This design was run with modified .lib files in place of the original ASAP7 PDK's. Gate delays, capacitances and power were changed (see the excerpt below), so these are not the results of the original ASAP7. The PDK's .lef, .gds and wire RC files are unchanged.

`src/rtl/multicycle_control_fsm_pkg.sv`:
```
// Shared encodings for the multi-cycle RV32I control unit: opcodes, FSM states,
// datapath mux selects and small decode helpers.
package multicycle_ctrl_pkg;

  localparam logic [6:0] OP_RTYPE  = 7'b0110011;
  localparam logic [6:0] OP_ITYPE  = 7'b0010011;
  localparam logic [6:0] OP_LOAD   = 7'b0000011;
  localparam logic [6:0] OP_STORE  = 7'b0100011;
  localparam logic [6:0] OP_BRANCH = 7'b1100011;
  localparam logic [6:0] OP_JAL    = 7'b1101111;
  localparam logic [6:0] OP_JALR   = 7'b1100111;
  localparam logic [6:0] OP_LUI    = 7'b0110111;
  localparam logic [6:0] OP_AUIPC  = 7'b0010111;

  typedef enum logic [3:0] {
    FETCH, DECODE, MEMADR, MEMREAD, MEMWB, MEMWRITE, EXECR, EXECI,
    ALUWB, BRANCH, JAL, JALR, JALR_PC, LUI, AUIPC, TRAP
  } state_t;

  typedef enum logic [3:0] {
    ALU_ADD  = 4'b0000, ALU_SUB  = 4'b0001, ALU_AND = 4'b0010, ALU_OR  = 4'b0011,
    ALU_XOR  = 4'b0100, ALU_SLT  = 4'b0101, ALU_SLTU = 4'b0110, ALU_SLL = 4'b0111,
    ALU_SRL  = 4'b1000, ALU_SRA  = 4'b1001
  } alu_ctrl_t;

  typedef enum logic [2:0] {
    IMM_I = 3'b000, IMM_S = 3'b001, IMM_B = 3'b010, IMM_J = 3'b011, IMM_U = 3'b100
  } imm_src_t;

  typedef enum logic [1:0] {
    RES_ALUOUT = 2'b00, RES_RDATA = 2'b01, RES_ALURESULT = 2'b10
  } result_src_t;

  typedef enum logic [1:0] {
    SRCA_PC = 2'b00, SRCA_OLDPC = 2'b01, SRCA_RD1 = 2'b10, SRCA_ZERO = 2'b11
  } src_a_t;

  typedef enum logic [1:0] {
    SRCB_RD2 = 2'b00, SRCB_IMM = 2'b01, SRCB_FOUR = 2'b10
  } src_b_t;

  // How the ALU decoder should interpret funct3/funct7 in the current state
  typedef enum logic [1:0] {
    MODE_ADD, MODE_SUB, MODE_RTYPE, MODE_ITYPE
  } alu_mode_t;

  function automatic imm_src_t imm_src_of(input logic [6:0] opcode);
    case (opcode)
      OP_STORE:        return IMM_S;
      OP_BRANCH:       return IMM_B;
      OP_JAL:          return IMM_J;
      OP_LUI, OP_AUIPC: return IMM_U;
      default:         return IMM_I;
    endcase
  endfunction

  function automatic logic branch_taken(input logic [2:0] funct3, input logic zero,
                                        input logic lt, input logic ltu);
    case (funct3)
      3'b000:  return zero;
      3'b001:  return !zero;
      3'b100:  return lt;
      3'b101:  return !lt;
      3'b110:  return ltu;
      3'b111:  return !ltu;
      default: return 1'b0;
    endcase
  endfunction

endpackage

```
`src/rtl/multicycle_control_fsm_if.sv`:
```
// Bundle between the control FSM (master) and the datapath (slave): IR/flag
// inputs, mux selects, enables, trap flag and performance counters.
interface multicycle_control_fsm_if #(
  parameter int INSTR_WIDTH    = 32,
  parameter int ALU_CTRL_WIDTH = 4,
  parameter int CNT_WIDTH      = 32
);
  logic [INSTR_WIDTH-1:0]    instr_i;
  logic                      mem_ready_i;
  logic                      zero_i;
  logic                      lt_i;
  logic                      ltu_i;
  logic                      PCWrite_o;
  logic                      AdrSrc_o;
  logic                      MemWrite_o;
  logic                      IRWrite_o;
  logic [1:0]                ResultSrc_o;
  logic [1:0]                ALUSrcA_o;
  logic [1:0]                ALUSrcB_o;
  logic [ALU_CTRL_WIDTH-1:0] ALUControl_o;
  logic [2:0]                ImmSrc_o;
  logic                      RegWrite_o;
  logic                      illegal_o;
  logic [CNT_WIDTH-1:0]      cycle_cnt_o;
  logic [CNT_WIDTH-1:0]      instret_o;

  modport master (
    input  instr_i, mem_ready_i, zero_i, lt_i, ltu_i,
    output PCWrite_o, AdrSrc_o, MemWrite_o, IRWrite_o, ResultSrc_o, ALUSrcA_o,
           ALUSrcB_o, ALUControl_o, ImmSrc_o, RegWrite_o, illegal_o,
           cycle_cnt_o, instret_o
  );

  modport slave (
    output instr_i, mem_ready_i, zero_i, lt_i, ltu_i,
    input  PCWrite_o, AdrSrc_o, MemWrite_o, IRWrite_o, ResultSrc_o, ALUSrcA_o,
           ALUSrcB_o, ALUControl_o, ImmSrc_o, RegWrite_o, illegal_o,
           cycle_cnt_o, instret_o
  );
endinterface

```
`src/rtl/multicycle_control_fsm_alu_ctrl_decoder.sv`:
```
// Combinational ALU control decode from funct3/funct7[5] and the FSM's ALU mode.
module alu_ctrl_decoder
  import multicycle_ctrl_pkg::*;
(
  input  alu_mode_t  mode,
  input  logic [2:0] funct3,
  input  logic       funct7b5,
  output alu_ctrl_t  alu_ctrl
);

  // funct7[5] means SUB only for R-type; for shifts it selects SRA in both forms
  always_comb begin
    alu_ctrl = ALU_ADD;
    case (mode)
      MODE_SUB: alu_ctrl = ALU_SUB;
      MODE_RTYPE, MODE_ITYPE: begin
        case (funct3)
          3'b000:  alu_ctrl = (mode == MODE_RTYPE && funct7b5) ? ALU_SUB : ALU_ADD;
          3'b001:  alu_ctrl = ALU_SLL;
          3'b010:  alu_ctrl = ALU_SLT;
          3'b011:  alu_ctrl = ALU_SLTU;
          3'b100:  alu_ctrl = ALU_XOR;
          3'b101:  alu_ctrl = funct7b5 ? ALU_SRA : ALU_SRL;
          3'b110:  alu_ctrl = ALU_OR;
          default: alu_ctrl = ALU_AND;
        endcase
      end
      default: alu_ctrl = ALU_ADD;
    endcase
  end

endmodule

```
`src/rtl/multicycle_control_fsm.sv`:
```
// Moore-style multi-cycle RV32I control FSM. Optional performance counters are
// built only when PERF_CNT_EN is defined.
module multicycle_control_fsm
  import multicycle_ctrl_pkg::*;
#(
  parameter int CNT_WIDTH = 32
) (
  input logic                       clk_i,
  input logic                       rst_i,
  multicycle_control_fsm_if.master  bus
);

  state_t      state, next_state;
  logic [6:0]  opcode;
  logic [2:0]  funct3;
  logic        funct7b5;
  logic        unused_instr;
  logic        pc_write, adr_src, mem_write, ir_write, reg_write;
  result_src_t result_src;
  src_a_t      src_a;
  src_b_t      src_b;
  alu_mode_t   alu_mode;
  alu_ctrl_t   alu_ctrl;

  assign opcode       = bus.instr_i[6:0];
  assign funct3       = bus.instr_i[14:12];
  assign funct7b5     = bus.instr_i[30];
  assign unused_instr = ^{bus.instr_i[31], bus.instr_i[29:15], bus.instr_i[11:7]};

  always_ff @(posedge clk_i or posedge rst_i) begin
    if (rst_i) state <= FETCH;
    else       state <= next_state;
  end

  always_comb begin
    next_state = state;
    case (state)
      FETCH:    if (bus.mem_ready_i) next_state = DECODE;
      DECODE: begin
        case (opcode)
          OP_RTYPE:          next_state = EXECR;
          OP_ITYPE:          next_state = EXECI;
          OP_LOAD, OP_STORE: next_state = MEMADR;
          OP_BRANCH:         next_state = BRANCH;
          OP_JAL:            next_state = JAL;
          OP_JALR:           next_state = (funct3 == 3'b000) ? JALR : TRAP;
          OP_LUI:            next_state = LUI;
          OP_AUIPC:          next_state = AUIPC;
          default:           next_state = TRAP;
        endcase
      end
      MEMADR:   next_state = (opcode == OP_STORE) ? MEMWRITE : MEMREAD;
      MEMREAD:  if (bus.mem_ready_i) next_state = MEMWB;
      MEMWB:    next_state = FETCH;
      MEMWRITE: if (bus.mem_ready_i) next_state = FETCH;
      EXECR, EXECI, JAL, JALR_PC, LUI, AUIPC: next_state = ALUWB;
      ALUWB:    next_state = FETCH;
      BRANCH:   next_state = (funct3 inside {3'b010, 3'b011}) ? TRAP : FETCH;
      JALR:     next_state = JALR_PC;
      default:  next_state = TRAP;
    endcase
  end

  // Reset overrides every state so no enable can leak while rst_i is high
  always_comb begin
    pc_write   = 1'b0;
    adr_src    = 1'b0;
    mem_write  = 1'b0;
    ir_write   = 1'b0;
    reg_write  = 1'b0;
    result_src = RES_ALUOUT;
    src_a      = SRCA_PC;
    src_b      = SRCB_RD2;
    alu_mode   = MODE_ADD;
    case (state)
      FETCH: begin
        src_b      = SRCB_FOUR;
        result_src = RES_ALURESULT;
        ir_write   = bus.mem_ready_i;
        pc_write   = bus.mem_ready_i;
      end
      DECODE:   begin src_a = SRCA_OLDPC; src_b = SRCB_IMM; end
      MEMADR:   begin src_a = SRCA_RD1;   src_b = SRCB_IMM; end
      MEMREAD:  adr_src = 1'b1;
      MEMWB:    begin result_src = RES_RDATA; reg_write = 1'b1; end
      MEMWRITE: begin adr_src = 1'b1; mem_write = 1'b1; end
      EXECR:    begin src_a = SRCA_RD1; src_b = SRCB_RD2; alu_mode = MODE_RTYPE; end
      EXECI:    begin src_a = SRCA_RD1; src_b = SRCB_IMM; alu_mode = MODE_ITYPE; end
      ALUWB:    reg_write = 1'b1;
      BRANCH: begin
        src_a    = SRCA_RD1;
        src_b    = SRCB_RD2;
        alu_mode = MODE_SUB;
        pc_write = branch_taken(funct3, bus.zero_i, bus.lt_i, bus.ltu_i);
      end
      JAL, JALR_PC: begin src_a = SRCA_OLDPC; src_b = SRCB_FOUR; pc_write = 1'b1; end
      JALR:     begin src_a = SRCA_RD1;   src_b = SRCB_IMM; end
      LUI:      begin src_a = SRCA_ZERO;  src_b = SRCB_IMM; end
      AUIPC:    begin src_a = SRCA_OLDPC; src_b = SRCB_IMM; end
      default:  ;
    endcase
    if (rst_i) begin
      pc_write   = 1'b0;
      adr_src    = 1'b0;
      mem_write  = 1'b0;
      ir_write   = 1'b0;
      reg_write  = 1'b0;
      result_src = RES_ALUOUT;
      src_a      = SRCA_PC;
      src_b      = SRCB_RD2;
      alu_mode   = MODE_ADD;
    end
  end

  alu_ctrl_decoder u_alu_ctrl_decoder (
    .mode     (alu_mode),
    .funct3   (funct3),
    .funct7b5 (funct7b5),
    .alu_ctrl (alu_ctrl)
  );

  assign bus.PCWrite_o    = pc_write;
  assign bus.AdrSrc_o     = adr_src;
  assign bus.MemWrite_o   = mem_write;
  assign bus.IRWrite_o    = ir_write;
  assign bus.RegWrite_o   = reg_write;
  assign bus.ResultSrc_o  = result_src;
  assign bus.ALUSrcA_o    = src_a;
  assign bus.ALUSrcB_o    = src_b;
  assign bus.ALUControl_o = alu_ctrl;
  assign bus.ImmSrc_o     = rst_i ? IMM_I : imm_src_of(opcode);
  assign bus.illegal_o    = (state == TRAP);

`ifdef PERF_CNT_EN
  logic [CNT_WIDTH-1:0] cycle_cnt, instret_cnt;
  localparam logic [CNT_WIDTH-1:0] CNT_ONE = {{(CNT_WIDTH-1){1'b0}}, 1'b1};

  // An instruction retires whenever the FSM comes back to FETCH
  always_ff @(posedge clk_i or posedge rst_i) begin
    if (rst_i) begin
      cycle_cnt   <= '0;
      instret_cnt <= '0;
    end else if (state != TRAP) begin
      cycle_cnt <= cycle_cnt + CNT_ONE;
      if (next_state == FETCH && state != FETCH) instret_cnt <= instret_cnt + CNT_ONE;
    end
  end

  assign bus.cycle_cnt_o = cycle_cnt;
  assign bus.instret_o   = instret_cnt;
`else
  assign bus.cycle_cnt_o = {CNT_WIDTH{1'b0}};
  assign bus.instret_o   = {CNT_WIDTH{1'b0}};
`endif

endmodule

```
`src/flat_wrapper.sv`:
```
// flat-port wrapper written by rule: the top's interface ports become plain ports
module multicycle_control_fsm_flat import multicycle_ctrl_pkg::*;
#(
  parameter int CNT_WIDTH = 32
)
  (clk_i, rst_i, bus_instr_i, bus_mem_ready_i, bus_zero_i, bus_lt_i, bus_ltu_i, bus_PCWrite_o, bus_AdrSrc_o, bus_MemWrite_o, bus_IRWrite_o, bus_ResultSrc_o, bus_ALUSrcA_o, bus_ALUSrcB_o, bus_ALUControl_o, bus_ImmSrc_o, bus_RegWrite_o, bus_illegal_o, bus_cycle_cnt_o, bus_instret_o);
  multicycle_control_fsm_if #(.CNT_WIDTH(CNT_WIDTH)) bus_i ();
  input logic clk_i;
  input logic rst_i;
  input wire logic [$bits(bus_i.instr_i)-1:0] bus_instr_i;
  input wire logic [$bits(bus_i.mem_ready_i)-1:0] bus_mem_ready_i;
  input wire logic [$bits(bus_i.zero_i)-1:0] bus_zero_i;
  input wire logic [$bits(bus_i.lt_i)-1:0] bus_lt_i;
  input wire logic [$bits(bus_i.ltu_i)-1:0] bus_ltu_i;
  output wire logic [$bits(bus_i.PCWrite_o)-1:0] bus_PCWrite_o;
  output wire logic [$bits(bus_i.AdrSrc_o)-1:0] bus_AdrSrc_o;
  output wire logic [$bits(bus_i.MemWrite_o)-1:0] bus_MemWrite_o;
  output wire logic [$bits(bus_i.IRWrite_o)-1:0] bus_IRWrite_o;
  output wire logic [$bits(bus_i.ResultSrc_o)-1:0] bus_ResultSrc_o;
  output wire logic [$bits(bus_i.ALUSrcA_o)-1:0] bus_ALUSrcA_o;
  output wire logic [$bits(bus_i.ALUSrcB_o)-1:0] bus_ALUSrcB_o;
  output wire logic [$bits(bus_i.ALUControl_o)-1:0] bus_ALUControl_o;
  output wire logic [$bits(bus_i.ImmSrc_o)-1:0] bus_ImmSrc_o;
  output wire logic [$bits(bus_i.RegWrite_o)-1:0] bus_RegWrite_o;
  output wire logic [$bits(bus_i.illegal_o)-1:0] bus_illegal_o;
  output wire logic [$bits(bus_i.cycle_cnt_o)-1:0] bus_cycle_cnt_o;
  output wire logic [$bits(bus_i.instret_o)-1:0] bus_instret_o;
  assign bus_i.instr_i = bus_instr_i;
  assign bus_i.mem_ready_i = bus_mem_ready_i;
  assign bus_i.zero_i = bus_zero_i;
  assign bus_i.lt_i = bus_lt_i;
  assign bus_i.ltu_i = bus_ltu_i;
  assign bus_PCWrite_o = bus_i.PCWrite_o;
  assign bus_AdrSrc_o = bus_i.AdrSrc_o;
  assign bus_MemWrite_o = bus_i.MemWrite_o;
  assign bus_IRWrite_o = bus_i.IRWrite_o;
  assign bus_ResultSrc_o = bus_i.ResultSrc_o;
  assign bus_ALUSrcA_o = bus_i.ALUSrcA_o;
  assign bus_ALUSrcB_o = bus_i.ALUSrcB_o;
  assign bus_ALUControl_o = bus_i.ALUControl_o;
  assign bus_ImmSrc_o = bus_i.ImmSrc_o;
  assign bus_RegWrite_o = bus_i.RegWrite_o;
  assign bus_illegal_o = bus_i.illegal_o;
  assign bus_cycle_cnt_o = bus_i.cycle_cnt_o;
  assign bus_instret_o = bus_i.instret_o;
  multicycle_control_fsm #(.CNT_WIDTH(CNT_WIDTH)) u_core (.clk_i(clk_i), .rst_i(rst_i), .bus(bus_i));
endmodule
```
`config.mk`:
```
export PLATFORM = asap7
export DESIGN_NAME = multicycle_control_fsm_flat
export DESIGN_NICKNAME = d
export VERILOG_FILES = /design/src/rtl/multicycle_control_fsm_pkg.sv /design/src/rtl/multicycle_control_fsm_if.sv /design/src/rtl/multicycle_control_fsm_alu_ctrl_decoder.sv /design/src/rtl/multicycle_control_fsm.sv /design/src/flat_wrapper.sv
export SDC_FILE = /design/constraint.sdc
export NUM_CORES = 1
export LEC_CHECK = 0
export BC_NLDM_LIB_FILES = /design/modified/asap7sc7p5t_AO_RVT_FF_nldm_211120.lib /design/modified/asap7sc7p5t_INVBUF_RVT_FF_nldm_220122.lib /design/modified/asap7sc7p5t_OA_RVT_FF_nldm_211120.lib /design/modified/asap7sc7p5t_SIMPLE_RVT_FF_nldm_211120.lib /design/modified/asap7sc7p5t_SEQ_RVT_FF_nldm_220123.lib
export BUFFER_PORTS_ARGS = -buffer_cell BUFx2_ASAP7_75t_R
export CAP_MARGIN = 20
export CORE_ASPECT_RATIO = 1.2
export CORE_MARGIN = 2
export CORE_UTILIZATION = 30
export CORNER = BC
export DETAILED_ROUTE_END_ITERATION = 8
export GPL_TIMING_DRIVEN = 0
export HOLD_SLACK_MARGIN = 12.0
export SKIP_CTS_REPAIR_TIMING = 1
export SLEW_MARGIN = 20
export SYNTH_ARGS = -nofsm -noshare
export SYNTH_HDL_FRONTEND = slang
export SYNTH_HIERARCHICAL = 1
export SYNTH_MINIMUM_KEEP_SIZE = 0
export SYNTH_SLANG_ARGS = --single-unit
```
`constraint.sdc`:
```
# times in ps, capacitances in fF
create_clock -name clk_i -period 350 [get_ports clk_i]
set_input_delay 35 -clock clk_i [delete_from_list [all_inputs] [get_ports clk_i]]
set_output_delay 35 -clock clk_i [all_outputs]
set_load 1 [all_outputs]
```
`asap7_excerpts/config.mk`:
```
# Some lines of asap7/config.mk
# The design's config.mk overrides what is set with ?=.
export DONT_USE_CELLS          = *x1p*_ASAP7* *xp*_ASAP7*
export DONT_USE_CELLS          += SDF* ICG*
export MIN_ROUTING_LAYER       ?= M2
export MIN_CLK_ROUTING_LAYER   ?= M4
export MAX_ROUTING_LAYER       ?= M7
```
`asap7_excerpts/tech.lef`:
```
# Some lines of asap7/lef/asap7_tech_1x_201209.lef
LAYER M1
  TYPE ROUTING ;
  DIRECTION VERTICAL ;
  PITCH 0.036 ;
  WIDTH 0.018 ;
END M1
LAYER M2
  TYPE ROUTING ;
  DIRECTION HORIZONTAL ;
  WIDTH 0.018 ;
  PITCH 0.045 0.036 ;
END M2
LAYER M3
  TYPE ROUTING ;
  DIRECTION VERTICAL ;
  PITCH 0.036 ;
  WIDTH 0.018 ;
END M3
LAYER M4
  TYPE ROUTING ;
  DIRECTION HORIZONTAL ;
  PITCH 0.048 ;
  WIDTH 0.024 ;
END M4
LAYER M5
  TYPE ROUTING ;
  DIRECTION VERTICAL ;
  PITCH 0.048 ;
  WIDTH 0.024 ;
END M5
LAYER M6
  TYPE ROUTING ;
  DIRECTION HORIZONTAL ;
  PITCH 0.064 ;
  WIDTH 0.032 ;
END M6
LAYER M7
  TYPE ROUTING ;
  DIRECTION VERTICAL ;
  PITCH 0.064 ;
  WIDTH 0.032 ;
  TYPE ROUTING ;
  DIRECTION VERTICAL ;
END M7
# Some lines of asap7/lef/asap7sc7p5t_28_R_1x_220121a.lef
SITE asap7sc7p5t
  CLASS CORE ;
  SIZE 0.054 BY 0.270 ;
END asap7sc7p5t
```
`asap7_excerpts/setRC.tcl`:
```
# Some lines of asap7/setRC.tcl
# Resistance in kohm and capacitance in fF, per um of wire. Final timing uses extracted values instead.
set_layer_rc -layer M2 -resistance 4.62311E-02 -capacitance 1.84542E-01
set_layer_rc -layer M3 -resistance 3.63251E-02 -capacitance 1.53955E-01
set_layer_rc -layer M4 -resistance 2.03083E-02 -capacitance 1.89434E-01
set_layer_rc -layer M5 -resistance 1.93005E-02 -capacitance 1.71593E-01
set_layer_rc -layer M6 -resistance 1.18619E-02 -capacitance 1.76146E-01
set_layer_rc -layer M7 -resistance 1.25311E-02 -capacitance 1.47030E-01
set_wire_rc -signal -resistance 3.23151E-02 -capacitance 1.73323E-01
set_wire_rc -clock -resistance 5.13971E-02 -capacitance 1.44549E-01
```
`asap7_excerpts/modified/cells.lib`:
```
/* modified .lib (not the original values) */
/* An excerpt, not the whole library; the values are the modified ones that the flow read. It holds,
   for a selection of cell families, the type with the most instances after synthesis of run 1. Some
   cells of the worst setup path after synthesis of run 1 are included. Some of that path's arcs
   have their delay table, with only the index points near the path's slews and loads. Of an arc's
   conditions, only those that set its delay on the path are kept. Further tables are examples, with
   their first few index points only. Units and nominal conditions, the same in each file, are given
   once. Other cells, attributes and tables are omitted. */
/* /design/modified/asap7sc7p5t_AO_RVT_FF_nldm_211120.lib (modified) */
library (asap7sc7p5t_AO_RVT_FF_nldm_211120) {
  delay_model : table_lookup;
  capacitive_load_unit (1,ff);
  leakage_power_unit : "1pW";
  time_unit : "1ps";
  voltage_unit : "1V";
  input_threshold_pct_fall : 50;
  input_threshold_pct_rise : 50;
  nom_voltage : 0.77;
  output_threshold_pct_fall : 50;
  output_threshold_pct_rise : 50;
  slew_lower_threshold_pct_fall : 10;
  slew_lower_threshold_pct_rise : 10;
  slew_upper_threshold_pct_fall : 90;
  slew_upper_threshold_pct_rise : 90;
  lu_table_template (delay_template_7x7_x1) {
    variable_1 : input_net_transition;
    variable_2 : total_output_net_capacitance;
  }
  cell (AO21x1_ASAP7_75t_R) {
    area : 0.08748;
    leakage_power () {
      value : 73.8136;
    }
    pin (Y) {
      direction : output;
      function : "(A1 * A2) + (B)";
      max_capacitance : 46.08;
    }
    pin (A1) {
      direction : input;
      capacitance : 0.471206;
    }
    pin (A2) {
      direction : input;
      capacitance : 0.481971;
    }
    pin (B) {
      direction : input;
      capacitance : 0.482192;
    }
  }
  cell (AOI211x1_ASAP7_75t_R) {
    area : 0.17496;
    pin (Y) {
      direction : output;
      function : "(!A1 * !B * !C) + (!A2 * !B * !C)";
      max_capacitance : 46.08;
      timing () {
        related_pin : "A2";
        timing_sense : negative_unate;
        timing_type : combinational;
        cell_fall (delay_template_7x7_x1) {
          index_1 ("10, 20");
          index_2 ("0.72, 1.44");
          values ( \
            "18.5839, 23.0888", \
            "22.9661, 27.3442" \
          );
        }
      }
    }
    pin (A1) {
      direction : input;
      capacitance : 0.695985;
    }
    pin (A2) {
      direction : input;
      capacitance : 0.75772;
    }
    pin (B) {
      direction : input;
      capacitance : 0.741055;
    }
    pin (C) {
      direction : input;
      capacitance : 0.805357;
    }
  }
}
/* /design/modified/asap7sc7p5t_INVBUF_RVT_FF_nldm_220122.lib (modified) */
library (asap7sc7p5t_INVBUF_RVT_FF_nldm_211120) {
  lu_table_template (delay_template_7x7_x1) {
    variable_1 : input_net_transition;
    variable_2 : total_output_net_capacitance;
  }
  power_lut_template (power_template_7x7_x1) {
    variable_1 : input_transition_time;
    variable_2 : total_output_net_capacitance;
  }
  cell (BUFx2_ASAP7_75t_R) {
    area : 0.0729;
    leakage_power () {
      value : 55.6663;
    }
    pin (Y) {
      direction : output;
      function : "A";
      max_capacitance : 92.16;
      timing () {
        related_pin : "A";
        timing_sense : positive_unate;
        timing_type : combinational;
        cell_rise (delay_template_7x7_x1) {
          index_1 ("5, 10, 20");
          index_2 ("1.44, 2.88, 5.76");
          values ( \
            "22.4578, 26.5052, 33.6821", \
            "25.1562, 29.1933, 36.3746", \
            "29.9385, 33.9504, 41.1135" \
          );
        }
      }
      internal_power () {
        related_pin : "A";
        rise_power (power_template_7x7_x1) {
          index_1 ("5, 10, 20");
          index_2 ("1.44, 2.88, 5.76");
          values ( \
            "0.37401, 0.391078, 0.409193", \
            "0.362815, 0.377677, 0.394922", \
            "0.353309, 0.363693, 0.372931" \
          );
        }
      }
    }
    pin (A) {
      direction : input;
      capacitance : 0.628976;
    }
  }
  cell (INVx1_ASAP7_75t_R) {
    area : 0.04374;
    leakage_power () {
      value : 16.6343;
    }
    pin (Y) {
      direction : output;
      function : "!A";
      max_capacitance : 46.08;
      timing () {
        related_pin : "A";
        timing_sense : negative_unate;
        timing_type : combinational;
        cell_rise (delay_template_7x7_x1) {
          index_1 ("10, 20, 40");
          index_2 ("2.88, 5.76, 11.52");
          values ( \
            "17.7494, 28.4648, 49.73", \
            "22.6648, 33.3858, 54.5835", \
            "30.2314, 43.1581, 64.6918" \
          );
        }
      }
    }
    pin (A) {
      direction : input;
      capacitance : 0.615344;
    }
  }
}
/* /design/modified/asap7sc7p5t_OA_RVT_FF_nldm_211120.lib (modified) */
library (asap7sc7p5t_OA_RVT_FF_nldm_211120) {
  lu_table_template (delay_template_7x7_x1) {
    variable_1 : input_net_transition;
    variable_2 : total_output_net_capacitance;
  }
  cell (OA211x2_ASAP7_75t_R) {
    area : 0.11664;
    leakage_power () {
      value : 119.758;
    }
    pin (Y) {
      direction : output;
      function : "(A1 * B * C) + (A2 * B * C)";
      max_capacitance : 92.16;
      timing () {
        related_pin : "B";
        timing_sense : positive_unate;
        timing_type : combinational;
        when : "(A1 * !A2 * C)";
        cell_rise (delay_template_7x7_x1) {
          index_1 ("20, 40");
          index_2 ("1.44, 2.88");
          values ( \
            "29.6189, 33.2968", \
            "33.895, 37.6042" \
          );
        }
      }
    }
    pin (A1) {
      direction : input;
      capacitance : 0.530343;
    }
    pin (A2) {
      direction : input;
      capacitance : 0.559011;
    }
    pin (B) {
      direction : input;
      capacitance : 0.428277;
    }
    pin (C) {
      direction : input;
      capacitance : 0.438316;
    }
  }
}
/* /design/modified/asap7sc7p5t_SIMPLE_RVT_FF_nldm_211120.lib (modified) */
library (asap7sc7p5t_SIMPLE_RVT_FF_nldm_250407) {
  lu_table_template (delay_template_7x7) {
    variable_1 : input_net_transition;
    variable_2 : total_output_net_capacitance;
  }
  power_lut_template (power_template_7x7) {
    variable_1 : input_transition_time;
    variable_2 : total_output_net_capacitance;
  }
  cell (AND3x1_ASAP7_75t_R) {
    area : 0.08748;
    cell_leakage_power : 48.3617;
    leakage_power () {
      value : 48.3617;
    }
    pin (Y) {
      direction : output;
      function : "(A * B * C)";
      max_capacitance : 46.08;
      timing () {
        related_pin : "A";
        timing_sense : positive_unate;
        timing_type : combinational;
        cell_rise (delay_template_7x7) {
          index_1 ("5, 10, 20");
          index_2 ("0.72, 1.44");
          values ( \
            "22.4482, 26.0966", \
            "24.2378, 27.8659", \
            "27.7852, 31.4324" \
          );
        }
      }
      internal_power () {
        related_pin : "C";
        rise_power (power_template_7x7) {
          index_1 ("5, 10, 20");
          index_2 ("0.72, 1.44");
          values ( \
            "0.409201, 0.420314", \
            "0.397135, 0.408128", \
            "0.38594, 0.393132" \
          );
        }
      }
    }
    pin (A) {
      direction : input;
      capacitance : 0.555324;
    }
    pin (B) {
      direction : input;
      capacitance : 0.52058;
    }
    pin (C) {
      direction : input;
      capacitance : 0.548604;
    }
  }
  cell (NAND2x1_ASAP7_75t_R) {
    area : 0.08748;
    cell_leakage_power : 78.1344;
    leakage_power () {
      value : 78.1344;
    }
    pin (Y) {
      direction : output;
      function : "(!A) + (!B)";
      max_capacitance : 46.08;
      timing () {
        related_pin : "B";
        timing_sense : negative_unate;
        timing_type : combinational;
        cell_fall (delay_template_7x7) {
          index_1 ("40, 80, 160");
          index_2 ("0.72, 1.44, 2.88");
          values ( \
            "16.1348, 21.9774, 31.129", \
            "18.7814, 26.3295, 38.604", \
            "20.1982, 30.3627, 46.5634" \
          );
        }
      }
    }
    pin (A) {
      direction : input;
      capacitance : 0.787655;
    }
    pin (B) {
      direction : input;
      capacitance : 0.788801;
    }
  }
  cell (NOR2x1_ASAP7_75t_R) {
    area : 0.08748;
    cell_leakage_power : 42.6618;
    leakage_power () {
      value : 42.6618;
    }
    pin (Y) {
      direction : output;
      function : "(!A * !B)";
      max_capacitance : 46.08;
      timing () {
        related_pin : "A";
        timing_sense : negative_unate;
        timing_type : combinational;
        cell_rise (delay_template_7x7) {
          index_1 ("5, 10, 20");
          index_2 ("0.72, 1.44, 2.88");
          values ( \
            "11.2577, 14.392, 20.5223", \
            "13.2798, 16.5141, 22.6751", \
            "15.8849, 19.7412, 26.587" \
          );
        }
      }
    }
    pin (A) {
      direction : input;
      capacitance : 0.91513;
    }
    pin (B) {
      direction : input;
      capacitance : 0.92752;
    }
  }
  cell (OR3x1_ASAP7_75t_R) {
    area : 0.08748;
    cell_leakage_power : 60.4296;
    leakage_power () {
      value : 60.4296;
    }
    pin (Y) {
      direction : output;
      function : "(A) + (B) + (C)";
      max_capacitance : 46.08;
      timing () {
        related_pin : "C";
        timing_sense : positive_unate;
        timing_type : combinational;
        cell_fall (delay_template_7x7) {
          index_1 ("20, 40, 80");
          index_2 ("0.72, 1.44, 2.88");
          values ( \
            "38.1932, 42.561, 49.846", \
            "42.5556, 47.0676, 54.5629", \
            "49.3656, 54.0622, 61.7782" \
          );
        }
      }
    }
    pin (A) {
      direction : input;
      capacitance : 0.594862;
    }
    pin (B) {
      direction : input;
      capacitance : 0.558;
    }
    pin (C) {
      direction : input;
      capacitance : 0.588104;
    }
  }
  cell (TIEHIx1_ASAP7_75t_R) {
    area : 0.04374;
    cell_leakage_power : 0.67458;
    leakage_power () {
      value : 0.67458;
    }
    pin (H) {
      direction : output;
      function : "1";
    }
  }
  cell (XNOR2x2_ASAP7_75t_R) {
    area : 0.16038;
    cell_leakage_power : 91.0754;
    leakage_power () {
      value : 91.0754;
    }
    pin (Y) {
      direction : output;
      function : "(A * B) + (!A * !B)";
      max_capacitance : 92.16;
      timing () {
        related_pin : "A";
        timing_sense : non_unate;
        timing_type : combinational;
        cell_rise (delay_template_7x7) {
          index_1 ("5, 10, 20");
          index_2 ("1.44, 2.88");
          values ( \
            "21.5647, 23.9228", \
            "22.7663, 25.13", \
            "24.8694, 27.2301" \
          );
        }
      }
    }
    pin (A) {
      direction : input;
      capacitance : 0.779213;
    }
    pin (B) {
      direction : input;
      capacitance : 0.730325;
    }
  }
}
/* /design/modified/asap7sc7p5t_SEQ_RVT_FF_nldm_220123.lib (modified) */
library (asap7sc7p5t_SEQ_RVT_FF_nldm_220123) {
  lu_table_template (delay_template_7x7) {
    variable_1 : input_net_transition;
    variable_2 : total_output_net_capacitance;
  }
  power_lut_template (passive_power_template_7x1) {
    variable_1 : input_transition_time;
  }
  cell (DFFASRHQNx1_ASAP7_75t_R) {
    area : 0.37908;
    leakage_power () {
      value : 175.417;
    }
    pin (QN) {
      direction : output;
      function : "IQN";
      max_capacitance : 46.08;
      timing () {
        related_pin : "CLK";
        timing_sense : non_unate;
        timing_type : rising_edge;
        cell_fall (delay_template_7x7) {
          index_1 ("5, 10");
          index_2 ("1.44, 2.88, 5.76");
          values ( \
            "41.2495, 47.6917, 57.5177", \
            "42.8175, 49.2604, 59.0834" \
          );
        }
      }
    }
    pin (CLK) {
      direction : input;
      capacitance : 0.503152;
      internal_power () {
        when : "(!D * !RESETN * !SETN * !QN)";
        rise_power (passive_power_template_7x1) {
          index_1 ("5, 10, 20");
          values ( \
            "0.52182, 0.51427, 0.506956" \
          );
        }
      }
    }
    pin (D) {
      direction : input;
      capacitance : 0.623429;
    }
    pin (RESETN) {
      direction : input;
      capacitance : 0.802909;
    }
    pin (SETN) {
      direction : input;
      capacitance : 1.16446;
    }
    ff (IQN,IQNN) {
      clear : "!SETN";
      clocked_on : "CLK";
      next_state : "!D";
      preset : "!RESETN";
    }
  }
}
```
The following results are with the modified .lib, not the original.
# After elaboration in Yosys (flattened, before gate mapping)
# Cells that the tools add are included.
# W data, S select, Z words.
classes:
  n_mux: 33
  eq_ne: 37
  n_reduce_logical: 19
ops:
  columns: ["cell", "n"]
  rows:
  - ["$pmux W4 S9", 1]
  - ["$eq A4 B4 Y1 const B", 8]
  - ["$pmux W4 S8", 1]
  - ["$pmux W4 S7", 1]
  - ["$eq A7 B6 Y1 const B", 3]
  - ["$eq A7 B7 Y1 const B", 3]
  - ["$eq A4 B3 Y1 const B", 4]
  - ["$mux W4", 4]
  - ["$eq A7 B5 Y1 const B", 2]
  - ["$eq A3 B3 Y1 const B", 4]
  - ["$pmux W2 S3", 2]
  - ["$pmux W3 S4", 1]
  - ["$reduce_or A2 Y1", 6]
  - ["$reduce_or A6 Y1", 2]
  - ["$mux W1", 11]
  - ["$mux W3", 3]
  - ["$eq A4 B2 Y1 const B", 2]
  - ["$mux W2", 4]
  - ["$pmux W2 S2", 2]
  - ["$pmux W4 S2", 1]
  - ["$eq A7 B2 Y1 const B", 1]
  - ["$eq A3 B2 Y1 const B", 2]
  - ["$ne A2 B2 Y1 const B", 3]
  - ["$pmux W1 S6", 1]
  - ["other kinds (14)", 17]
word_totals:
  regBits: 4
  out_inout_bits: 83
  in_bits: 38

# Longest topological paths before layout
# Gate-level depths: netlist of run 1.
depth:
  ltp_word: 8
  mapped_depth: 6
  depth_no_buf: 6

# By module
# The synthesis of run 1 kept the hierarchy.
by_module_without_submodules:
  columns: ["mod", "cells_per_inst", "seq_area_each_um2", "area_per_inst_um2", "instances"]
  rows:
  - ["multicycle_control_fsm", 184, 1.516, 17.088, 1]
  - ["alu_ctrl_decoder", 16, 0.000, 1.487, 1]

# Least setup slack after synthesis of run 1
# OpenSTA, ideal clock, no wires.
synth_path:
  kind: "reg2out"
  startpoint: "register u_core.state[2]"
  endpoint: "output port bus_ALUControl_o[0]"
  path_buffers: 0
  slack_ps: 89.4
  required_time_ps: 315.0
  path_stages_with_launch: 7
  t_arrival_ps: 225.6
  path_cell_list: "DFFASRHQNx1 > INVx1 > NAND2x1 > OR3x1 > INVx1 > OA211x2 > AOI211x1"
synth_between:
  elab_chain_len: 8
  elab_cells_between_ends: 13
  classes_between: "6 x eq/ne; 5 x mux; 2 x reduce/logical"
synth_lines:
  columns: ["element", "line", "rtl"]
  rows:
  - ["from (decl)", "multicycle_control_fsm.sv:13", "state_t state, next_state;"]
  - ["from (signal assigned)", "multicycle_control_fsm.sv:32", "else state <= next_state;"]
  - ["$eq A4 B4 Y1 or $eq A4 B3 Y1 (tied branches)", null, null]
  - ["$pmux W2 S3 (*)", "multicycle_control_fsm.sv:75", "case (state)"]
  - ["$mux W2 (*)", "multicycle_control_fsm.sv:102", "if (rst_i) begin"]
  - ["via u_core.alu_mode[1]", "multicycle_control_fsm.sv:22", "alu_mode_t alu_mode;"]
  - ["$eq A2 B2 Y1", "multicycle_control_fsm_alu_ctrl_decoder.sv:14, multicycle_control_fsm_alu_ctrl_decoder.sv:18", null]
  - ["$logic_and A1 B1 Y1", "multicycle_control_fsm_alu_ctrl_decoder.sv:18", "3'b000: alu_ctrl = (mode == MODE_RTYPE && funct7b5) ? ALU_SUB : ALU_ADD;"]
  - ["$mux W1", "multicycle_control_fsm_alu_ctrl_decoder.sv:18", null]
  - ["$pmux W4 S7", "multicycle_control_fsm_alu_ctrl_decoder.sv:17", "case (funct3)"]
  - ["$pmux W4 S2 (*)", "multicycle_control_fsm_alu_ctrl_decoder.sv:14", "case (mode)"]
  - ["to (decl)", "flat_wrapper.sv:22", "output wire logic [$bits(bus_i.ALUControl_o)-1:0] bus_ALUControl_o;"]
# Mark *: on every way through the listed nets, which the timed path passes. The rest lies on a longest branch.

# Worst setup path after layout of run 1
layout_path:
  startpoint: "register u_core.state[2]"
  endpoint: "output port bus_PCWrite_o"
layout_between:
  elab_chain_len: 4
  elab_cells_between_ends: 7
  classes_between: "3 x eq/ne; 2 x mux; 2 x reduce/logical"
layout_lines:
  columns: ["element", "line", "rtl"]
  rows:
  - ["$eq A4 B4 Y1", "multicycle_control_fsm.sv:75", null]
  - ["$reduce_or A2 Y1", null, null]
  - ["$pmux W1 S3 (*)", "multicycle_control_fsm.sv:75", null]
  - ["$mux W1 (*)", "multicycle_control_fsm.sv:102", null]
  - ["to (decl)", "flat_wrapper.sv:15", "output wire logic [$bits(bus_i.PCWrite_o)-1:0] bus_PCWrite_o;"]
# Mark *: on every way between the ends. The rest lies on a longest branch, timed or not.

# The excerpt's cells in the synthesized netlist of run 1
synth_cells_by_type:
  columns: ["cell_type", "n", "total_area_um2"]
  rows:
  - ["BUFx2", 69, 5.030]
  - ["AND3x1", 18, 1.575]
  - ["INVx1", 18, 0.787]
  - ["AO21x1", 10, 0.875]
  - ["NAND2x1", 10, 0.875]
  - ["NOR2x1", 7, 0.612]
  - ["OR3x1", 7, 0.612]
  - ["OA211x2", 6, 0.700]
  - ["XNOR2x2", 5, 0.802]
  - ["DFFASRHQNx1", 4, 1.516]
  - ["AOI211x1", 1, 0.175]
  - ["TIEHIx1", 1, 0.044]
  - ["types not in the excerpt (20)", 44, 4.972]
  - ["total", 200, 18.575]

# Slew, load and delay along the worst setup path after synthesis of run 1
# OpenSTA, ideal clock, no wires.
synth_launch:
  kind: "reg2out"
  launch_clock_arrival_ps: 0.0
synth_arcs:
  columns: ["cell_type", "pins", "edges", "in_slew_ps", "fanout", "load_fF", "arc_delay_ps"]
  rows:
  - ["DFFASRHQNx1", "CLK->QN", "rise->fall", 0.0, 6, 3.88, 49.5]
  - ["INVx1", "A->Y", "fall->rise", 32.2, 10, 6.26, 41.2]
  - ["NAND2x1", "B->Y", "rise->fall", 59.8, 2, 1.16, 21.5]
  - ["OR3x1", "C->Y", "fall->fall", 31.1, 1, 0.62, 40.0]
  - ["INVx1", "A->Y", "fall->rise", 14.6, 6, 3.43, 22.0]
  - ["OA211x2", "B->Y", "rise->rise", 32.8, 1, 0.75, 30.6]
  - ["AOI211x1", "A2->Y", "rise->fall", 10.9, 1, 1.00, 20.7]
synth_capture:
  t_arrival_ps: 225.6
  required_time_ps: 315.0
  slack_ps: 89.4

The following results are with the modified .lib, not the original.
==> results of run 1 <==
worst register-to-register path, stage delays in order, from the launching register on:
cell         delay (ps)
DFFASRHQNx1          57
INVx3                21
BUFx3                32
OR3x1                40
AO21x1               33
NAND2x1              21
OA31x2               35
layout by cell type, fill, tap and decap left out, types with 2 or more instances in the layout:
cell type    count
AND4x2           2
INVx1           16
TIELOx1         64
NAND2x1         10
OR5x1            3
AND4x1           3
DFFASRHQNx1      4
OA211x2          6
AOI21x1          4
OA21x2           6
INVx2            2
OR3x1            7
OR2x2            3
BUFx2          104
INVx3            2
TIEHIx1          4
AO21x1          10
AO32x1           2
AND3x1          18
XNOR2x2          5
XOR2x2           4
OR4x1            2
BUFx3            7
OAI21x1          2
AND2x2           4
NOR2x1           7
stage by stage:
step	setup slack [ps]	cells
floorplan	89.4	266
finish	9.24	372
global placement	37.7	363
detailed placement	35.5	363
global route	0.208	372
CTS	-16.1	366
worst paths after layout:
kind | from | end | slack [ps] | cells after the start
setup / recovery | u_core/state[2] | bus_PCWrite_o | 9 | 7
hold / removal | rst_i | u_core/state[2] | 28 | 2
setup reg to reg | u_core/state[2] | u_core/state[2] | 98 | 6
hold reg to reg | u_core/state[0] | u_core/state[0] | 80 | 2
max in group asynchronous | rst_i | u_core/state[3] | 301 | 2
min in group clk_i | bus_instr_i[5] | u_core/state[1] | 55 | 4
final cells by class:
class                      instances  area [um^2]
buffer                            69         5.16
clock buffer                       3        0.219
fill                             373         32.9
inverter                          20        0.962
multi-input combinational        105         11.0
sequential                         4         1.52
tap                               62         1.81
tie                               68         2.97
timing repair buffer              41         3.08
logic make-up (layout without fill, tap and decap cells):
kind of cell	after synthesis	count (layout)	synth area share
xor+xnor	9	9	0.0777
other cells	2	68	0.00471
simple gates	61	61	0.304
flops	4	4	0.0816
compound gates	35	35	0.212
buf+inv	89	133	0.320
power groups by stage:
stage               Combinational (uW)  Clock (uW)  Sequential (uW)
finish                             377        25.2             59.0
global route                       393        26.3             60.3
floorplan                          285           0             56.9
global placement                   340           0             58.8
CTS                                341        25.5             58.4
detailed placement                 341           0             59.0
per-layer routing:
metal | vias up | track usage | part of all wire
M7 | - | 0 | 0
M1 | 762 | - | -
M3 | 143 | 0.0805 | 0.42
M4 | 42 | 0.0375 | 0.18
M5 | 0 | 0.0165 | 0.052
M2 | 814 | 0.0827 | 0.35
M6 | 0 | 0 | 0
==> results.ini, run 1 <==
[timing]
finalCriticalPeriod_ps = 341
tightestPinTransition_ps = 75.2
hold_viol_final = 0
rsz0062_at_grt = false
fmaxAchievable_mhz = 2930
finalSetupViolations = 0
whs_ps = 28.3
drv_slew = 0
period_share = 0.974
clock_skew_ps = 1.84
fin_tns_setup_ps = 0
maxSlewHeadroom = 0.765

[yosys]
yosysUniqueCellTypes = 32
netlist_area_um2 = 18.6
yosysSeqAreaShare = 0.0816
yosys.area.top_type = BUFx2
yosys-top-cells-area = BUFx2 (27%), AND3x1 (8.5%), DFFASRHQNx1 (8.2%), AO21x1 (4.7%), NAND2x1 (4.7%)
synth_common_cells = BUFx2 (69), AND3x1 (18), INVx1 (18)
yosys_warnings = 34
synth_top_area_share = 0.271
yosysMostFrequentCell = BUFx2
syn_inst = 200
avgSynthCellArea_um2 = 0.0929
async_flop_share = 1.00
synth_seq_cells = 4
ys_dominant_reg_cell = DFFASRHQNx1

[critical_path]
path_delay_family = buffers and inverters
critical_path_arrival_ps = 306
critPathMaxStageDelay_ps = 58
path_buf_inv = 3
start_kind = flop
cp_cell_sequence = BUFx3 -> AND3x1 -> AO21x1 -> AO21x1 -> AO32x1 -> BUFx2 -> BUFx2
critPathKind = flop to primary output
critPathSlowestCell = DFFASRHQNx1
end_kind = primary output
crit_fanout = 10
critPathRequiredTime_ps = 315

[global_routing]
track_usage = 0.0440
grt_pass1_wl_um = 819
grt_max_degree = 12
gr-total-overflow = 0
grt_pass1_vias = 1588

[die]
die_h_um = 12.6
die_width_um = 11.2
start_util = 0.311
io_pins = 121
rows = 31
dieArea_um2 = 141
coreArea_um2 = 59.7

[cts]
ctsHtreeMaxLevel = 1
root_buffer = BUFx2
cts.reportedPaths.clkPinSlew_ps = 13
cts_tree = built
cts_made_buffers = 3
cts.path.max_buffers = 2
clk_latency_ps = 47
clkSinkCount = 4

[routing]
drt-m2-wl_um = 188
wl_m4_um = 95
vias = 1761
drtIter0Drc = 26
dr_wl_m3_um = 229
ant_nets = 0
routed_wl_um = 541
wire_per_inst_um = 1.45
route.detailed.drc = 0
vias_per_cell = 4.73
dr.pass1.iters = 2

[placement]
gp_congestion = 0.528
dpl_cell_area_um2 = 25.8
portBuffers = 35
hpwlAfterDp_um = 484

[worst_hold_path]
min_path_type = input pin to async pin

[power]
internal_power_uw = 311
pwr-share-clk = 0.055
peakVddDrop_uv = 2510
p_seq_frac = 0.128
switchingPower_uw = 150
p_sw_frac = 0.324
p_comb_frac = 0.817
power.density_nw_per_um2 = 17200
p_total_uw = 461
power_leakage_uw = 0.0122

[layout]
antennaDiodeCount = 0
largest_register_ffs = 4
top_regs = u_core/state x4
area_growth_pct = 44.0
top_register = u_core/state
fin_util = 0.448
finish.instance_area_um2 = 26.7
nets = 350
drive_gt1_frac = 0.484

[job]
maxCapViolCount = 0

[status]
status = completed

Note: power is estimated with default switching activity, not from simulation.
==> run 2: changes to the inputs <==
--- a/config.mk
+++ b/config.mk
@@ -6,15 +6,16 @@
 export NUM_CORES = 1
 export LEC_CHECK = 0
 export BC_NLDM_LIB_FILES = /design/modified/asap7sc7p5t_AO_RVT_FF_nldm_211120.lib /design/modified/asap7sc7p5t_INVBUF_RVT_FF_nldm_220122.lib /design/modified/asap7sc7p5t_OA_RVT_FF_nldm_211120.lib /design/modified/asap7sc7p5t_SIMPLE_RVT_FF_nldm_211120.lib /design/modified/asap7sc7p5t_SEQ_RVT_FF_nldm_220123.lib
-export BUFFER_PORTS_ARGS = -buffer_cell BUFx2_ASAP7_75t_R
 export CAP_MARGIN = 20
 export CORE_ASPECT_RATIO = 1.2
 export CORE_MARGIN = 2
-export CORE_UTILIZATION = 30
+export CORE_UTILIZATION = 60
 export CORNER = BC
 export DETAILED_ROUTE_END_ITERATION = 8
+export DONT_BUFFER_PORTS = 1
 export GPL_TIMING_DRIVEN = 0
 export HOLD_SLACK_MARGIN = 12.0
+export PLACE_DENSITY = 0.78
 export SKIP_CTS_REPAIR_TIMING = 1
 export SLEW_MARGIN = 20
 export SYNTH_ARGS = -nofsm -noshare
The following results are with the modified .lib, not the original.
==> results.ini, run 2 (synthesis gave the netlist of run 1 again) <==
[status]
status = completed

[routing]
route.detailed.drc = 0
drtIter0Drc = 35
ant_nets = 0
vias = 1665
vias_per_cell = 5.34
wire_per_inst_um = 1.62
routed_wl_um = 505
dr.pass1.iters = 2

[timing]
drv_slew = 0
whs_ps = 15.2
fmaxAchievable_mhz = 3010
fin_tns_setup_ps = 0
period_share = 0.949
rsz0062_at_grt = false
tightestPinTransition_ps = 73.7
finalCriticalPeriod_ps = 332
clock_skew_ps = 1.69
finalSetupViolations = 0
maxSlewHeadroom = 0.770
hold_viol_final = 0

[power]
p_comb_frac = 0.786
peakVddDrop_uv = 9710
power_leakage_uw = 0.0106
power.density_nw_per_um2 = 16800
p_seq_frac = 0.149
pwr-share-clk = 0.065
internal_power_uw = 254
p_sw_frac = 0.343
switchingPower_uw = 133

[critical_path]
path_delay_family = buffers and inverters
end_kind = primary output
critical_path_arrival_ps = 297
cp_cell_sequence = INVx1 -> NAND2x1 -> OR3x1 -> INVx1 -> OA211x2 -> AOI211x1
critPathMaxStageDelay_ps = 55
crit_fanout = 10
critPathKind = flop to primary output
cpMostUsedCell = INVx1
crit_start = u_core/state[2]
critPathSlowestCell = DFFASRHQNx1
r2r-start = u_core/state[2]
path_buf_inv = 2
critPathRequiredTime_ps = 315
start_kind = flop

[global_routing]
gr-total-overflow = 0
grt_max_degree = 12
grt_pass1_vias = 1570
track_usage = 0.0619
grt_pass1_wl_um = 722

[layout]
top_register = u_core/state
drive_gt1_frac = 0.400
area_growth_pct = 23.7
final_common_cell = BUFx2
mostFrequentLayoutCells = BUFx2 (73), TIELOx1 (64), INVx1 (18), AND3x1 (18)
antennaDiodeCount = 0
fin_util = 0.807
largest_register_ffs = 4
top_regs = u_core/state x4
nets = 310

[die]
die_width_um = 9.08
dieArea_um2 = 91.7
die_h_um = 10.1
rows = 21
io_pins = 121
start_util = 0.652
coreArea_um2 = 28.5

[cts]
clkSinkCount = 4
cts_made_buffers = 3
cts.reportedPaths.clkPinSlew_ps = 12
cts_tree = built
ctsHtreeMaxLevel = 1
cts.path.max_buffers = 2
clk_latency_ps = 46
root_buffer = BUFx2

[placement]
portBuffers = 0
gp_congestion = 0.515
hpwlAfterDp_um = 460

[job]
maxCapViolCount = 0

[worst_hold_path]
min_path_type = input pin to async pin

-- run 2: power by group through the flow --
| stage | Sequential, uW | Combinational [uW] | Clock [uW] |
|---|---|---|---|
| floorplan | 56.9 | 285 | 0 |
| global placement | 58.4 | 301 | 0 |
| detailed placement | 58.7 | 302 | 0 |
| CTS | 58.0 | 303 | 25.2 |
| global route | 59.1 | 316 | 26.3 |
| finish | 57.8 | 304 | 25.1 |
-- run 2: path summary, 6_finish.rpt --
kind | cells past startpoint | endpoint | slack (ps)
min | 2 | u_core/state[0] | 15
max in group asynchronous | 2 | u_core/state[1] | 320
max reg2reg | 5 | u_core/state[2] | 97
min in group clk_i | 3 | u_core/state[1] | 31
min reg2reg | 2 | u_core/state[0] | 79
max | 6 | bus_ALUControl_o[0] | 18
-- run 2: stage by stage --
stage	instances	power [uW]	worst slack (ps)	cell area [um^2]
2_1_floorplan	266	342	89.4	21.5
3_3_place_gp	308	359	68.9	22.7
3_5_place_dp	308	361	67.5	22.7
4_1_cts	311	386	16.9	22.9
5_1_grt	312	402	5.85	23.0
6_report	312	387	18.0	23.0
-- run 2: area by class of cell --
type | count | area [um^2]
Timing Repair Buffer | 1 | 0.0729
Buffer | 69 | 5.03
Fill cell | 189 | 5.50
Sequential cell | 4 | 1.52
Inverter | 20 | 0.919
Multi-Input combinational cell | 105 | 11.0
Tap cell | 42 | 1.22
Tie cell | 68 | 2.97
Clock buffer | 3 | 0.219
-- run 2: routing by layer --
| layer | track usage | wire length [um] |
|---|---|---|
| M2 | 0.0966 | 142 |
| M3 | 0.141 | 247 |
| M4 | 0.0439 | 84 |
| M5 | 0.0176 | 31 |
| M6 | 0 | 0 |
| M7 | 0 | 0 |
